<file path="src/rtl/compound_link_initiator_pkg.sv">
// Shared link types. Both ends of the CompoundType sync/notify link import
// this package so the payload layout is defined in exactly one place.
package testbasic15_types;

    typedef enum logic {
        read  = 1'b0,
        write = 1'b1
    } mode_e;

    typedef struct packed {
        mode_e              mode;
        logic signed [31:0] x;
        logic               y;
    } CompoundType;

    // Send-side section of the initiator.
    typedef enum logic {
        SEC_IDLE  = 1'b0,
        SEC_OFFER = 1'b1
    } InitSection;

    localparam CompoundType COMPOUND_RESET = '{mode: read, x: 32'sd0, y: 1'b0};

    // A queued command may be issued if it is a posted write, or if there
    // is still room for another tracked read.
    function automatic logic can_issue(input CompoundType head, input logic read_room);
        return (head.mode == write) || read_room;
    endfunction

endpackage

</file>
<file path="src/rtl/compound_link_initiator_fifo.sv">
// Small command FIFO for CompoundType payloads. Head entry is visible
// combinationally; push is ignored when full and pop is ignored when empty.
module compound_fifo
    import testbasic15_types::*;
#(
    parameter int DEPTH = 4
) (
    input  logic        clk,
    input  logic        rst,
    input  logic        push,
    input  CompoundType push_data,
    input  logic        pop,
    output CompoundType head,
    output logic        full,
    output logic        empty
);

    localparam int AW = $clog2(DEPTH);

    CompoundType     mem [DEPTH];
    logic [AW-1:0]   wr_ptr;
    logic [AW-1:0]   rd_ptr;
    logic [AW:0]     count;
    logic            push_en;
    logic            pop_en;

    assign full    = (count == (AW+1)'(DEPTH));
    assign empty   = (count == '0);
    assign push_en = push && !full;
    assign pop_en  = pop && !empty;
    assign head    = mem[rd_ptr];

    // Storage array; contents are only meaningful between the pointers.
    always_ff @(posedge clk) begin
        if (push_en) begin
            mem[wr_ptr] <= push_data;
        end
    end

    // Pointers wrap naturally at DEPTH (power of two); count tracks fill.
    always_ff @(posedge clk or posedge rst) begin
        if (rst) begin
            wr_ptr <= '0;
            rd_ptr <= '0;
            count  <= '0;
        end else begin
            if (push_en) begin
                wr_ptr <= wr_ptr + 1'b1;
            end
            if (pop_en) begin
                rd_ptr <= rd_ptr + 1'b1;
            end
            if (push_en && !pop_en) begin
                count <= count + 1'b1;
            end else if (!push_en && pop_en) begin
                count <= count - 1'b1;
            end
        end
    end

endmodule

</file>
<file path="src/rtl/compound_link_initiator.sv">
// Initiator end of the CompoundType sync/notify link: buffers host commands,
// offers them on the request channel, tracks outstanding reads and holds
// returned responses for the host.
//
// Handshake: on both channels a transfer happens on a rising clk edge where
// notify and sync are both 1. Each side drives its own signal independently;
// neither waits for the other's signal before asserting its own, and an
// offered request stays stable until it is taken.
module compound_link_initiator
    import testbasic15_types::*;
#(
    parameter int DEPTH   = 4,
    parameter int MAX_OUT = 4
) (
    input  logic                         clk,
    input  logic                         rst,
    input  logic                         cmd_valid,
    output logic                         cmd_ready,
    input  CompoundType                  cmd_data,
    output CompoundType                  req,
    output logic                         req_notify,
    input  logic                         req_sync,
    input  CompoundType                  rsp,
    input  logic                         rsp_sync,
    output logic                         rsp_notify,
    output logic                         rsp_valid,
    output CompoundType                  rsp_data,
    input  logic                         rsp_ready,
    output logic [$clog2(MAX_OUT+1)-1:0] outstanding,
    output logic                         proto_err,
    output InitSection                   section
);

    localparam int               OW        = $clog2(MAX_OUT + 1);
    localparam logic [OW-1:0]    MAX_OUT_W = OW'(MAX_OUT);

    InitSection     state;
    InitSection     state_next;
    CompoundType    fifo_head;
    logic           fifo_full;
    logic           fifo_empty;
    logic           fifo_pop;
    logic           req_done;
    logic           read_done;
    logic           rsp_accept;
    logic           rsp_dec;
    logic [OW-1:0]  out_next;

    assign cmd_ready  = !fifo_full;
    assign req_notify = (state == SEC_OFFER);
    assign section    = state;
    assign rsp_notify = !rsp_valid || rsp_ready;
    assign rsp_accept = rsp_sync && rsp_notify;
    assign req_done   = req_notify && req_sync;
    assign read_done  = req_done && (req.mode == read);
    assign rsp_dec    = rsp_accept && (outstanding != '0);

    compound_fifo #(
        .DEPTH (DEPTH)
    ) u_fifo (
        .clk       (clk),
        .rst       (rst),
        .push      (cmd_valid && cmd_ready),
        .push_data (cmd_data),
        .pop       (fifo_pop),
        .head      (fifo_head),
        .full      (fifo_full),
        .empty     (fifo_empty)
    );

    // Outstanding count after this edge; used so a reload in SEC_OFFER never
    // lets the tracked reads exceed MAX_OUT.
    always_comb begin
        out_next = outstanding;
        if (read_done && !rsp_dec) begin
            out_next = outstanding + 1'b1;
        end else if (!read_done && rsp_dec) begin
            out_next = outstanding - 1'b1;
        end
    end

    // Send FSM next-state and FIFO pop decision.
    always_comb begin
        state_next = state;
        fifo_pop   = 1'b0;
        case (state)
            SEC_IDLE: begin
                if (!fifo_empty && can_issue(fifo_head, outstanding < MAX_OUT_W)) begin
                    fifo_pop   = 1'b1;
                    state_next = SEC_OFFER;
                end
            end
            SEC_OFFER: begin
                if (req_done) begin
                    if (!fifo_empty && can_issue(fifo_head, out_next < MAX_OUT_W)) begin
                        fifo_pop = 1'b1;
                    end else begin
                        state_next = SEC_IDLE;
                    end
                end
            end
            default: state_next = SEC_IDLE;
        endcase
    end

    // Send FSM state register.
    always_ff @(posedge clk or posedge rst) begin
        if (rst) begin
            state <= SEC_IDLE;
        end else begin
            state <= state_next;
        end
    end

    // Request payload loads whenever the head is popped.
    always_ff @(posedge clk or posedge rst) begin
        if (rst) begin
            req <= COMPOUND_RESET;
        end else if (fifo_pop) begin
            req <= fifo_head;
        end
    end

    // Response holding register, outstanding-read counter and sticky error.
    always_ff @(posedge clk or posedge rst) begin
        if (rst) begin
            rsp_valid   <= 1'b0;
            rsp_data    <= COMPOUND_RESET;
            outstanding <= '0;
            proto_err   <= 1'b0;
        end else begin
            outstanding <= out_next;
            if (rsp_accept) begin
                rsp_data  <= rsp;
                rsp_valid <= 1'b1;
                if ((outstanding == '0) || (rsp.mode != read)) begin
                    proto_err <= 1'b1;
                end
            end else if (rsp_ready) begin
                rsp_valid <= 1'b0;
            end
        end
    end

endmodule

</file>
<file path="config.mk">
export PLATFORM = asap7
export DESIGN_NAME = compound_link_initiator
export DESIGN_NICKNAME = d
export VERILOG_FILES = /design/src/rtl/compound_link_initiator_pkg.sv /design/src/rtl/compound_link_initiator_fifo.sv /design/src/rtl/compound_link_initiator.sv
export SDC_FILE = /design/constraint.sdc
export NUM_CORES = 1
export LEC_CHECK = 0
export ABC_CLOCK_PERIOD_IN_PS = 500
export BUFFER_PORTS_ARGS = -buffer_cell BUFx2_ASAP7_75t_R
export CORE_UTILIZATION = 52
export CORNER = WC
export DETAILED_ROUTE_END_ITERATION = 12
export GPL_TIMING_DRIVEN = 0
export PLACE_DENSITY = 0.89
export SYNTH_ARGS = -nofsm -noshare
export SYNTH_HDL_FRONTEND = slang
export SYNTH_SLANG_ARGS = --single-unit
</file>
<file path="constraint.sdc">
# times in ps, capacitances in fF
create_clock -name clk -period 500 [get_ports clk]
set_input_delay 100 -clock clk [delete_from_list [all_inputs] [get_ports clk]]
set_output_delay 100 -clock clk [all_outputs]
set_load 0.5 [all_outputs]
</file>
After elaboration in Yosys (flattened, before gate mapping)
Memories as Yosys holds them, arrays and structs flattened.
Index checks and enable logic that the tools add are counted.
{"block": "totals", "out_inout_bits": 77, "ff_bits": 81, "wordCells": 69, "mem_count": 1, "ram_bits": 136, "input_bits": 74}
{"name": "u_fifo.mem", "depth": 4, "width": 34, "rd": 1, "rd_ports_with_merged_regs": 0, "wr": 1, "line_no": "compound_link_initiator_fifo.sv:20", "text": "CompoundType mem [DEPTH];"}
{"block": "classes", "n_reduce_logical": 30, "addsub": 6, "eq_ne": 1, "bitwise_logic": 2, "n_lt_le_gt_ge": 2, "mux": 14}
{"op": "1-bit logical AND", "count": 13}
{"op": "3-bit 2-to-1 mux", "count": 4}
{"op": "1-bit 2-to-1 mux", "count": 8}
{"op": "1-bit logical NOT", "count": 7}
{"op": "3-bit by 1-bit adder with 3-bit output (second input constant)", "count": 2}
{"op": "3-bit logical NOT", "count": 2}
{"op": "3-bit less-than comparator (second input constant)", "count": 2}
{"op": "3-bit by 1-bit subtractor with 3-bit output (second input constant)", "count": 2}
{"op": "2-bit by 1-bit adder with 2-bit output (second input constant)", "count": 2}
{"op": "1-bit logical OR", "count": 4}
{"op": "1-bit case mux with 2 select lines", "count": 2}
{"op": "2-bit nonzero test", "count": 2}
{"op": "3-bit equality test (second input constant)", "count": 1}
{"op": "3-bit nonzero test", "count": 1}
{"op": "1-bit inverter", "count": 2}
{"op": "2-bit AND reduction", "count": 1}

Longest topological paths before layout
Gate-level depths: netlist of the first run.
{"block": "logic_depth", "word_depth": 17, "mapped_depth": 9, "depth_no_buf": 6}

Hierarchy
From an unflattened synthesis of the first run, not the netlist that was laid out.
{"block": "hier_totals", "hier_cells": 1250, "area_unflattened_um2": 162.407}
{"module": "compound_fifo", "area_each_um2": 95.368, "instances": 1, "cells_each": 754}
{"module": "compound_link_initiator", "area_each_um2": 67.039, "instances": 1, "cells_each": 496}

Worst setup path after synthesis of the first run
Ideal clock, no wire load.
{"block": "synth_timing", "path_kind": "register to register", "start": "register rsp_valid", "end": "register req[10] (netlist name)", "path_slack_ps": -20.4, "t_arrival_ps": 484.7, "path_stages_with_launch": 10, "period_less_slack_ps": 520.4, "path_cell_list": "DFFASRHQNx1 -> OA21x2 -> BUFx6f -> OR5x1 -> AO211x2 -> OA31x2 -> NOR2x1 -> BUFx4f -> BUFx6f -> AO221x1"}
{"block": "synth_between", "elab_chain_len": 13}
{"item": "start: declaration", "line_no": "compound_link_initiator.sv:26", "text": "output logic rsp_valid,"}
{"item": "start signal: assignment", "line_no": "compound_link_initiator.sv:127", "text": "rsp_valid <= 1'b0;"}
{"item": "start signal: assignment", "line_no": "compound_link_initiator.sv:135", "text": "rsp_valid <= 1'b1;"}
{"item": "start signal: assignment", "line_no": "compound_link_initiator.sv:140", "text": "rsp_valid <= 1'b0;"}
{"item": "1-bit logical NOT (*)", "line_no": "compound_link_initiator.sv:52", "text": "assign rsp_notify = !rsp_valid || rsp_ready;"}
{"item": "1-bit logical OR (*)", "line_no": "compound_link_initiator.sv:52"}
{"item": "1-bit logical AND (*)", "line_no": "compound_link_initiator.sv:53", "text": "assign rsp_accept = rsp_sync && rsp_notify;"}
{"item": "1-bit logical AND (*)", "line_no": "compound_link_initiator.sv:56", "text": "assign rsp_dec = rsp_accept && (outstanding != '0);"}
{"item": "1-bit logical AND or 1-bit logical NOT (tied branches)", "line_no": "compound_link_initiator.sv:77, compound_link_initiator.sv:75"}
{"item": "3-bit 2-to-1 mux or 1-bit logical AND (tied branches)", "line_no": "compound_link_initiator.sv:77, compound_link_initiator.sv:75"}
{"item": "3-bit 2-to-1 mux (*)", "line_no": "compound_link_initiator.sv:75", "text": "if (read_done && !rsp_dec) begin"}
{"item": "3-bit less-than comparator (*)", "line_no": "compound_link_initiator.sv:95", "text": "if (!fifo_empty && can_issue(fifo_head, out_next < MAX_OUT_W)) begin"}
{"item": "1-bit logical OR (*)", "line_no": "compound_link_initiator_pkg.sv:27", "text": "return (head.mode == write) || read_room;"}
{"item": "1-bit logical AND (*)", "line_no": "compound_link_initiator.sv:95"}
{"item": "1-bit 2-to-1 mux (*)", "line_no": "compound_link_initiator.sv:95"}
{"item": "1-bit 2-to-1 mux (*)", "line_no": "compound_link_initiator.sv:94", "text": "if (req_done) begin"}
{"item": "1-bit case mux with 2 select lines (*)", "line_no": "compound_link_initiator.sv:86", "text": "case (state)"}
{"item": "end signal: assignment", "line_no": "compound_link_initiator.sv:120", "text": "req <= fifo_head;"}
{"item": "end: declaration", "line_no": "compound_link_initiator.sv:20", "text": "output CompoundType req,"}
Every way passes the cells marked *; elsewhere a longest branch is shown, timed or not.
A chain may end at the register's enable or synchronous reset.

Final worst setup path of the first run
{"block": "layout_timing", "start": "register state (netlist: req_notify)", "end": "register req[13] (netlist name)"}
{"block": "layout_between", "elab_chain_len": 12}
{"item": "start: declaration", "line_no": "compound_link_initiator.sv:37", "text": "InitSection state;"}
{"item": "start signal: assignment", "line_no": "compound_link_initiator.sv:111", "text": "state <= state_next;"}
{"item": "1-bit logical AND", "line_no": "compound_link_initiator.sv:54", "text": "assign req_done = req_notify && req_sync;"}
{"item": "1-bit logical AND", "line_no": "compound_link_initiator.sv:55", "text": "assign read_done = req_done && (req.mode == read);"}
{"item": "1-bit logical NOT", "line_no": "compound_link_initiator.sv:77", "text": "end else if (!read_done && rsp_dec) begin"}
{"item": "1-bit logical AND", "line_no": "compound_link_initiator.sv:77"}
{"item": "3-bit 2-to-1 mux", "line_no": "compound_link_initiator.sv:77"}
{"item": "3-bit 2-to-1 mux", "line_no": "compound_link_initiator.sv:75"}
{"item": "3-bit less-than comparator", "line_no": "compound_link_initiator.sv:95"}
{"item": "1-bit logical OR", "line_no": "compound_link_initiator_pkg.sv:27"}
{"item": "1-bit logical AND", "line_no": "compound_link_initiator.sv:95"}
{"item": "1-bit 2-to-1 mux", "line_no": "compound_link_initiator.sv:95"}
{"item": "1-bit 2-to-1 mux", "line_no": "compound_link_initiator.sv:94"}
{"item": "1-bit case mux with 2 select lines (*)", "line_no": "compound_link_initiator.sv:86"}
Marks and branches as above.

==> results of run 1 <==
## flip-flops by register name (all words and copies together) (netlist names)
register / cells
outstanding: 3
proto_err: 1
req: 34
req_notify: 1
rsp_data: 34
rsp_valid: 1
u_fifo.count: 3
u_fifo.mem: 136
u_fifo.rd_ptr: 2
u_fifo.wr_ptr: 2
## per-layer routing
metal	GRT usage, %	up-vias
M6	0	0
M3	22.6	738
M1	-	3868
M5	2.23	0
M7	0	-
M2	26.3	5534
M4	2.91	83
## kinds of logic after synthesis
family / after synthesis
other: 1
flip-flops: 217
AND/OR/NAND/NOR: 266
AO/OA/AOI/OAI: 329
buffers and inverters: 190
XOR/XNOR: 8
## per-stage QoR
stage          cell area (um^2)  worst slack [ps]
6_report                    171             -4.78
5_1_grt                     171             -13.4
4_1_cts                     171            -0.219
3_5_place_dp                160             -79.9
3_3_place_gp                160              -134
2_1_floorplan               145             -15.3
## worst min-delay path: stages
cell and delay (ps):
BUFx2 23, BUFx2 30, INVx4 44
## power breakdown
part	internal [W]	switching (W)
clock	0.000185	0.000136
sequential	0.000720	0.000118
combinational	0.000525	0.000463
total	0.00143	0.000717
## how the worst min path moves through the flow
stage,start,endpoint,depth (start not counted)
2_1_floorplan,req[33]$_DFFE_PP0P_,req[33]$_DFFE_PP0P_,1
3_3_place_gp,req[33]$_DFFE_PP0P_,req[33]$_DFFE_PP0P_,1
3_5_place_dp,req[33]$_DFFE_PP0P_,req[33]$_DFFE_PP0P_,1
4_1_cts,rst,req[12]$_DFFE_PP0P_,3
5_1_grt,rst,req[12]$_DFFE_PP0P_,3
6_report,rst,req[12]$_DFFE_PP0P_,3
## repair_timing
| item | in CTS | in global routing |
|---|---|---|
| hold buffers | 38 | 0 |
| endpoints found under the hold margin | 165 | 0 |
| endpoints found under the setup margin | 120 | 118 |
| setup buffers | 13 | 4 |
| gates resized for setup | 18 | 6 |
| pin swaps | 5 | 3 |
## cell type report
class | instances | area (um^2)
plain buffers | 70 | 6.46
well taps | 120 | 3.50
repair buffers | 207 | 15.7
fillers | 1293 | 95.5
flip-flops and latches | 217 | 70.4
tie cells | 81 | 3.54
inverters | 119 | 5.28
multi-input cells | 603 | 60.0
clock buffers | 48 | 6.53
## placed cells by master, fill, tap and decap left out, types with 6 or more instances in the layout
cell and instances:
BUFx2 260, INVx1 116, NAND2x1 39, OA21x2 75, BUFx3 19, XNOR2x2 7
OA211x2 37, TIEHIx1 81, OR2x2 58, DFFHQNx1 136, AO21x1 140, AO221x1 34
AND2x2 16, OAI21x1 23, DFFASRHQNx1 81, BUFx8 23, AOI21x1 12, NOR2x1 140
BUFx4f 6
==> impl_metrics.csv, run 1 <==
group,metric,value,unit
sta,fin_crit,505,ps
logic_synthesis,synthTopCellsByArea,"DFFHQNx1 28%, DFFASRHQNx1 22%, NOR2x1 8.7%, AO21x1 8.6%, OA21x2 5.4%",
clocking,clockBufferDepth,3,
min_path,hold_class,"in -> async",
logic_synthesis,yosysSeqAreaShare,49.7,%
run_status,violations,"negative setup slack",
worst_setup_path,crit_path_frequent_cell,"BUFx12f",
pwr,p_leak,1800,nW
floorplanning,die_area,342,um^2
worst_setup_path,end_kind,"flop",
grt,grt_usage,11.1,%
drt,vias,10200,
logic_synthesis,async_flop_share,37.3,%
logic_synthesis,synth_top_area_share,28.0,%
drt,wl_m4,466,um
placement,dp.cells,1363,
flow_run,drv_cap,0,
logic_synthesis,synth_adder_area_share,0,%
placement,hpwl,2.21,mm
logic_synthesis,avgSynthCellArea,0.140,um^2
sta,setup_viol,14,
logic_synthesis,yosysMostFrequentCell,"NOR2x1",
floorplanning,die_w,18.5,um
floorplanning,ios,151,
worst_setup_path,cp_slowest_cell,"DFFASRHQNx1",
sta,fin_ws,-4.78,ps
sta,fmax,1980,MHz
drt,wl_m2,1.10,mm
clocking,h-tree-depth,1,
worst_setup_path,crit_chain,"BUFx3 > OR5x1 > AO211x2 > OA31x2 > BUFx12f > BUFx12f > OA21x2 > AO221x1",
drt,wl,3.19,mm
floorplanning,start_util,53.1,%
layout,final_cells,1465,
drt,drt.antenna.violating_nets,0,
layout,antenna_cells,0,
logic_synthesis,synth_top_area_cell,"DFFHQNx1",
clocking,clock_sinks,217,
logic_synthesis,ys_ff_latch,217,
layout,area_delta_synth_final,21.0,%
grt,grt_pass1_wl,4.92,mm
worst_setup_path,reg2reg_slack,-5,ps
layout,final_util,64.2,%
logic_synthesis,syn_area,142,um^2
worst_setup_path,critPathBufInv,3,
floorplanning,placementRows,60,
clocking,cts_tree,"done",
drt,initialDrtViolationCount,234,
floorplanning,core,267,um^2
sta,slew_headroom,61.0,%
drt,drc,0,
worst_setup_path,critical_path_class,"reg -> reg",
worst_setup_path,crit_start,"req_notify$_DFF_PP0_",
placement,io_buffers,150,
logic_synthesis,netlist_instances,1011,
logic_synthesis,yosys_most_used_dff,"DFFHQNx1",
logic_synthesis,yosysWarnings,1,
grt,grt_overflow,0,
worst_setup_path,timing.rr.start,"req_notify$_DFF_PP0_",
layout,drive_gt1_share,39.6,%
worst_setup_path,r2r_end,"req[13]$_DFFE_PP0P_",
drt,dr.max_layer_used,"M5",
sta,rsz0062_at_grt,"true",
worst_setup_path,cpLargestDelayFamily,"compound AO/OA/AOI/OAI gates",
sta,finClkSkew,14.5,ps
sta,hold_slack,5.77,ps
worst_setup_path,cp-endpoint,"req[13]$_DFFE_PP0P_",
drt,dr.pass1.iters,4,
logic_synthesis,synth_xor_area_share,0.906,%
drt,drt-wirelength-per-cell,2.18,um
clocking,insertion_delay,145,ps
clocking,clk_pin_slew,24,ps
pwr,power,0.00215,W
sta,hold_viol_final,0,
worst_setup_path,cp.required,629,ps
drt,m3_length,1.53,mm
layout,fin_nets,1399,
sta,fin_setup_tns,-24.8,ps
worst_setup_path,startpoint_type,"flop",
worst_setup_path,arrival,634,ps
run_status,outcome,"finished, violations left",
placement,gp_congestion,0.558,
logic_synthesis,synth_cell_type_count,31,
drt,vias_per_cell,6.98,
sta,period_share,101,%
grt,grt_pass1_vias,9438,
worst_setup_path,slowest_delay,100,ps
logic_synthesis,synth-compound-area-share,24.6,%
logic_synthesis,synthSimpleGateAreaFrac,16.7,%
pwr,power_density,12500,mW/mm^2
clocking,cts_root_buf,"BUFx4",
sta,worst_pin_slew,125,ps
logic_synthesis,synth_comb_area_leader,"compound AO/OA/AOI/OAI gates",
pwr,peakVddDrop,4480,uV
logic_synthesis,yosys-top-cells-count,"141 x NOR2x1, 140 x AO21x1, 136 x DFFHQNx1",
grt,grt_start_max_net_pins,31,
clocking,cts_buffers,26,
sta,finalMaxSlewViolations,0,
floorplanning,die_h,18.5,um
worst_setup_path,reg2reg_depth,8,
worst_setup_path,worst-path-stages,8,
worst_setup_path,crit_fanout,10,
Note: power is estimated with default switching activity, not from simulation.
==> run 2: changes to the inputs <==
ABC_CLOCK_PERIOD_IN_PS = unset   (was 500)
CORE_MARGIN = 3   (was unset)
CORE_UTILIZATION = 53   (was 52)
SYNTH_HIERARCHICAL = 1   (was unset)
SYNTH_MINIMUM_KEEP_SIZE = 0   (was unset)
==> run 2 against run 1 <==
The flow still finishes with violations (negative setup slack). Flip-flop and latch count unchanged. Die area up 61%. Sequential power down 0.8%. Cell area up 15%. Register-to-register slack worse by 130 ps. Non-clock buffer count up 76.
==> impl_metrics.csv, run 2 <==
group,metric,value,unit
logic_synthesis,synth_adder_area_share,0,%
pwr,power_switching,0.000926,W
worst_setup_path,cp.required,619,ps
logic_synthesis,synth_top_area_cell,"DFFHQNx1",
layout,largest_reg_flops,136,
worst_setup_path,crit_fanout,5,
logic_synthesis,async_flop_share,37.3,%
clocking,clk_pin_slew,25,ps
drt,drt.antenna.violating_nets,0,
logic_synthesis,ys_ff_latch,217,
layout,final_cell_mix,"265 x BUFx2, 175 x AO21x1, 148 x INVx1",
worst_setup_path,cp_slowest_cell,"DFFASRHQNx1",
logic_synthesis,yosys-top-cells-count,"176 x AO21x1, 154 x INVx1, 136 x DFFHQNx1",
sta,slew_headroom,55.3,%
worst_setup_path,crit_chain,"BUFx6f > BUFx12f > OA211x2 > AO21x2 > BUFx6f > AOI221x1 > AOI21x1 > BUFx6f > OA21x2 > OR3x1 > BUFx3 > NAND2x1 > AO21x1",
floorplanning,die_area,552,um^2
worst_setup_path,r2r_end,"u_fifo/count[1]$_DFFE_PP0P_",
pwr,seq_power_share,30.3,%
clocking,insertion_delay,150,ps
sta,finClkSkew,16.2,ps
layout,drive_gt1_share,42.4,%
clocking,clockBufferDepth,3,
logic_synthesis,synth_cell_type_count,30,
floorplanning,start_util,54.7,%
floorplanning,die_h,23.5,um
logic_synthesis,synth_top_area_share,24.4,%
layout,layout_commonest_cell,"BUFx2",
drt,wl,3.98,mm
drt,drt-wirelength-per-cell,2.30,um
worst_setup_path,reg2reg_depth,13,
logic_synthesis,yosysSeqAreaShare,43.3,%
grt,grt_pass1_vias,11100,
logic_synthesis,yosysMostFrequentCell,"AO21x1",
floorplanning,core,297,um^2
drt,vias,12300,
grt,grt_start_max_net_pins,30,
logic_synthesis,avgSynthCellArea,0.130,um^2
worst_setup_path,cp-endpoint,"u_fifo/count[1]$_DFFE_PP0P_",
sta,finalMaxSlewViolations,0,
sta,fin_setup_tns,-3807,ps
pwr,pwr-share-clk,13.1,%
layout,antenna_cells,0,
pwr,combPwrFrac,56.6,%
sta,period_share,127,%
sta,worst_pin_slew,143,ps
pwr,p_leak,2200,nW
drt,dr.pass1.iters,6,
worst_setup_path,reg2reg_slack,-136,ps
logic_synthesis,yosysWarnings,33,
drt,drc,0,
sta,fmax,1570,MHz
run_status,outcome,"finished, violations left",
layout,area_delta_synth_final,21.1,%
drt,wl_m2,1.44,mm
logic_synthesis,yosys_most_used_dff,"DFFHQNx1",
layout,fin_nets,1653,
floorplanning,ios,151,
drt,wl_m4,558,um
pwr,power_density,14000,mW/mm^2
pwr,peakVddDrop,4810,uV
floorplanning,die_w,23.5,um
clocking,cts_buffers,27,
layout,final_util,66.3,%
logic_synthesis,netlist_instances,1250,
sta,setup_viol,40,
drt,initialDrtViolationCount,299,
drt,m3_length,1.81,mm
sta,fin_ws,-136,ps
layout,regMostFlops,"u_fifo/mem",
worst_setup_path,crit_start,"u_fifo/rd_ptr[0]$_DFFE_PP0P_",
placement,io_buffers,150,
pwr,intPower,0.00182,W
grt,grt_overflow,0,
worst_setup_path,arrival,755,ps
worst_setup_path,timing.rr.start,"u_fifo/rd_ptr[0]$_DFFE_PP0P_",
clocking,cts_root_buf,"BUFx4",
worst_setup_path,startpoint_type,"flop",
clocking,h-tree-depth,1,
run_status,violations,"negative setup slack",
clocking,cts_tree,"done",
grt,grt_pass1_wl,6.06,mm
layout,biggestRegsByFlops,"u_fifo/mem (136), req (34), rsp_data (34)",
logic_synthesis,synth_comb_area_leader,"compound AO/OA/AOI/OAI gates",
sta,fin_crit,636,ps
pwr,switching_share,33.7,%
logic_synthesis,synth_xor_area_share,0.790,%
worst_setup_path,end_kind,"flop",
layout,fillCellCount,1416,
sta,hold_viol_final,0,
sta,rsz0062_at_grt,"true",
flow_run,drv_cap,0,
drt,vias_per_cell,7.14,
worst_setup_path,critical_path_class,"reg -> reg",
logic_synthesis,synth-compound-area-share,25.1,%
placement,gp_congestion,0.590,
min_path,hold_class,"in -> async",
logic_synthesis,synthTopCellsByArea,"DFFHQNx1 24%, DFFASRHQNx1 19%, AO21x1 9.5%, NAND2x1 5.8%, OA211x2 5.4%",
logic_synthesis,syn_area,162,um^2
worst_setup_path,crit_path_frequent_cell,"BUFx6f",
logic_synthesis,synthSimpleGateAreaFrac,18.5,%
clocking,clock_sinks,217,
placement,hpwl,2.93,mm
grt,grt_usage,8.33,%
floorplanning,placementRows,63,
worst_setup_path,slowest_delay,108,ps
run 2: cell count changes after synthesis, moves of 34 or more:
cell,previous run,this run
NOR2x1,141,73
AND3x1,4,71
NAND2x1,40,107
BUFx6f,3,45
OR3x1,1,41
OA211x2,37,75
AO21x1,140,176
INVx1,119,154
OA22x2,0,34
run 2: layout make-up:
type                       count  area [um^2]  area share [%]
timing repair buffer         225         17.6            8.93
sequential                   217         70.4            35.8
clock inverter                 3        0.262           0.133
inverter                     156         7.00            3.56
tap                          126         3.67            1.87
tie                           81         3.54            1.80
clock buffer                  47         7.23            3.68
multi-input combinational    743         72.2            36.7
buffer                       128         14.9            7.55
run 2: repair_timing:
item,in CTS,in global routing
setup buffers,31,7
endpoints found under the setup margin,131,60
gates resized for setup,52,21
hold buffers,36,0
endpoints found under the hold margin,104,0
cloned,2,1
pin swaps,10,9
run 2: power by group through the flow:
stage | Combinational (W) | Sequential (W) | Clock (W)
floorplan | 0.00124 | 0.000832 | 0
global placement | 0.00144 | 0.000841 | 0
detailed placement | 0.00146 | 0.000843 | 0
CTS | 0.00155 | 0.000831 | 0.000361
global route | 0.00162 | 0.000841 | 0.000375
finish | 0.00156 | 0.000832 | 0.000360
run 2: cells by family (layout without fill, tap and decap cells):
group	Yosys count	after routing
AOI/OAI and AO/OA	395	395
xor gates and xnor gates	8	8
buffers and inverters	288	559
DFF	217	217
other	2	81
and+or+nand+nor	340	340
run 2: worst min path at each step:
stage | end | start | slack [ps]
finish | u_fifo/count[2]$_DFFE_PP0P_ | rst | 9
CTS | rsp_data[5]$_DFFE_PP0P_ | rsp[5] | 6
global route | rsp_data[5]$_DFFE_PP0P_ | rsp[5] | 0.5
detailed placement | u_fifo/mem[1][2]$_DFFE_PP_ | u_fifo/mem[1][2]$_DFFE_PP_ | 96
global placement | u_fifo/mem[1][0]$_DFFE_PP_ | u_fifo/mem[1][0]$_DFFE_PP_ | 96
floorplan | u_fifo/mem[1][0]$_DFFE_PP_ | u_fifo/mem[1][0]$_DFFE_PP_ | 94
run 2: routing by layer:
layer / global-route usage, % / part of all wire, % / up-vias
M1: - / - / 4684
M2: 19.5 / 36 / 6543
M3: 16.1 / 46 / 986
M4: 2.87 / 14 / 106
M5: 2.14 / 4.2 / 0
M6: 0 / 0 / 0
M7: 0 / 0 / -
run 2: metrics by stage:
stage / cell area, um^2 / hold slack (ps) / power, W / instances / worst slack (ps)
2_1_floorplan: 167 / 94.2 / 0.00207 / 1329 / -191
3_3_place_gp: 181 / 96.0 / 0.00228 / 1605 / -282
3_5_place_dp: 182 / 96.2 / 0.00230 / 1607 / -280
4_1_cts: 197 / 5.64 / 0.00274 / 1725 / -131
5_1_grt: 197 / 0.501 / 0.00284 / 1726 / -148
6_report: 197 / 8.87 / 0.00275 / 1726 / -136
run 2: critical path, delay by kind of cell (launching register included):
family / cells / cell delay, ps
compound gates: 6 / 238
simple gates: 2 / 78
flops: 1 / 108
buf+inv: 5 / 178
==> run 3: changes to the inputs <==
CORE_ASPECT_RATIO = 1.5   (was unset)
==> run 3 against run 2 <==
The run still ends with negative setup slack unresolved. Critical path depth fell by 1. Sequential share of layout area increased by 0.18 points. Hold slack gained 6.5 ps. Clock power fell by 16%. Register-to-register slack gained 3 ps.
==> impl_metrics.csv, run 3 (synthesis results as in run 2) <==
group,metric,value,unit
run_status,outcome,"finished, violations left",
run_status,violations,"negative setup slack",
worst_setup_path,arrival,765,ps
flow_run,drv_cap,0,
layout,layout_commonest_cell,"BUFx2",
grt,grt_pass1_wl,5.97,mm
layout,largest_reg_flops,136,
placement,dp.cells,1637,
drt,wl_m2,1.36,mm
worst_setup_path,cpLargestDelayFamily,"compound AO/OA/AOI/OAI gates",
drt,drt.antenna.violating_nets,0,
sta,hold_slack,15.4,ps
drt,drt-wirelength-per-cell,2.27,um
sta,fmax,1580,MHz
pwr,power_density,13700,mW/mm^2
worst_setup_path,crit_chain,"BUFx6f > BUFx12f > OA211x2 > AO21x2 > BUFx6f > AOI221x1 > AOI21x1 > BUFx6f > OA21x2 > OR3x1 > OR3x1 > OA211x2",
pwr,peakVddDrop,4780,uV
layout,regMostFlops,"u_fifo/mem",
worst_setup_path,cp_slowest_cell,"DFFASRHQNx1",
sta,fin_setup_tns,-3553,ps
clocking,clock_sinks,217,
worst_setup_path,cp.required,631,ps
layout,fin_nets,1635,
sta,worst_pin_slew,128,ps
worst_setup_path,crit_fanout,4,
clocking,insertion_delay,141,ps
floorplanning,die_area,557,um^2
drt,vias_per_cell,6.98,
drt,m3_length,1.99,mm
worst_setup_path,slowest_delay,114,ps
clocking,clk_pin_slew,24,ps
clocking,cts_buffers,24,
sta,slew_headroom,60.0,%
drt,dr.max_layer_used,"M5",
drt,vias,12100,
pwr,p_leak,2170,nW
sta,setup_viol,40,
worst_setup_path,end_kind,"flop",
sta,period_share,127,%
drt,drc,0,
floorplanning,die_h,27.4,um
sta,fin_crit,634,ps
sta,finalMaxSlewViolations,0,
clocking,h-tree-depth,1,
worst_setup_path,critPathBufInv,4,
drt,wl_m4,476,um
sta,hold_viol_final,0,
drt,wl,3.94,mm
grt,grt_pass1_vias,11200,
sta,fin_ws,-134,ps
drt,dr.pass1.iters,4,
layout,drive_gt1_share,41.9,%
layout,biggestRegsByFlops,"u_fifo/mem (136), req (34), rsp_data (34)",
sta,rsz0062_at_grt,"true",
clocking,cts_tree,"done",
floorplanning,start_util,54.1,%
worst_setup_path,crit_path_frequent_cell,"BUFx6f",
clocking,cts_root_buf,"BUFx4",
layout,antenna_cells,0,
placement,place_area,183,um^2
layout,area_delta_synth_final,20.5,%
placement,gp_congestion,0.577,
min_path,hold_class,"in -> reg",
drt,initialDrtViolationCount,214,
clocking,clockBufferDepth,3,
grt,grt_overflow,0,
worst_setup_path,critical_path_class,"reg -> reg",
worst_setup_path,startpoint_type,"flop",
floorplanning,ios,151,
grt,grt_usage,8.15,%
layout,final_cells,1735,
grt,grt_start_max_net_pins,27,
layout,stdcell_area,196,um^2
placement,io_buffers,150,
placement,hpwl,2.97,mm
layout,final_cell_mix,"256 x BUFx2, 175 x AO21x1, 150 x INVx1",
floorplanning,die_w,20.3,um
floorplanning,core,300,um^2
sta,finClkSkew,9.18,ps
floorplanning,placementRows,78,
==> run 3: cell types whose count changed in the layout (fill, tap and decap cells not counted), moves of 3 or more <==
| cell | previous run | this run |
|---|---|---|
| BUFx3 | 22 | 19 |
| BUFx2 | 265 | 256 |
| NAND2x2 | 4 | 9 |
| BUFx10 | 5 | 1 |
| BUFx8 | 27 | 22 |
| NAND2x1 | 106 | 101 |
==> run 3: final timing paths <==
kind | cells past startpoint | start | slack [ps] | end
worst min register to register | 2 | u_fifo/mem[3][8]$_DFFE_PP_ | 97 | u_fifo/mem[3][8]$_DFFE_PP_
max in group asynchronous | 5 | rst | 323 | req[22]$_DFFE_PP0P_
worst max register to register | 12 | u_fifo/rd_ptr[0]$_DFFE_PP0P_ | -134 | u_fifo/count[2]$_DFFE_PP0P_
worst min-delay path | 3 | rsp[31] | 15 | rsp_data[31]$_DFFE_PP0P_
min in group asynchronous | 3 | rst | 20 | req[1]$_DFFE_PP0P_
worst max-delay path | 12 | u_fifo/rd_ptr[0]$_DFFE_PP0P_ | -134 | u_fifo/count[2]$_DFFE_PP0P_
==> run 3: worst min-delay path, cell delays in order <==
cell	delay [ps]
BUFx2	23
OR2x2	34
OA21x2	24
==> run 3: area by class of cell <==
class	count	area, um^2
Fill cell	1441	105
Multi-Input combinational cell	743	72.4
Sequential cell	217	70.4
Timing Repair Buffer	213	16.8
Buffer	125	15.0
Inverter	156	6.97
Clock buffer	43	5.90
Tap cell	156	4.55
Tie cell	81	3.54
Clock inverter	1	0.0729
==> run 3: per-layer routing <==
layer,vias up,global-route usage [%]
M6,0,0
M5,0,1.93
M3,861,17.6
M4,108,2.02
M7,-,0
M2,6501,17.7
M1,4645,-
==> run 3: timing repair <==
| item | in CTS | in global routing |
|---|---|---|
| resized for setup | 40 | 30 |
| hold buffers | 36 | 0 |
| gates cloned | 0 | 2 |
| endpoints found under the hold margin | 99 | 0 |
| pin swaps | 12 | 7 |
| setup buffers | 19 | 8 |
| setup endpoints to repair | 161 | 41 |
==> run 3: report_power, final <==
part           total [W]  internal (W)  leakage [nW]  switching [W]
clock network   0.000304      0.000167           106       0.000137
registers       0.000832      0.000722           614       0.000110
logic            0.00155      0.000876          1450       0.000670
==> run 3: metrics by stage <==
stage / power [W] / setup slack [ps] / utilization [%]
floorplan: 0.00207 / -191 / -
global placement: 0.00228 / -267 / 60.7
detailed placement: 0.00230 / -270 / 60.9
CTS: 0.00265 / -129 / 64.7
global route: 0.00277 / -147 / 65.2
finish: 0.00268 / -134 / 65.2
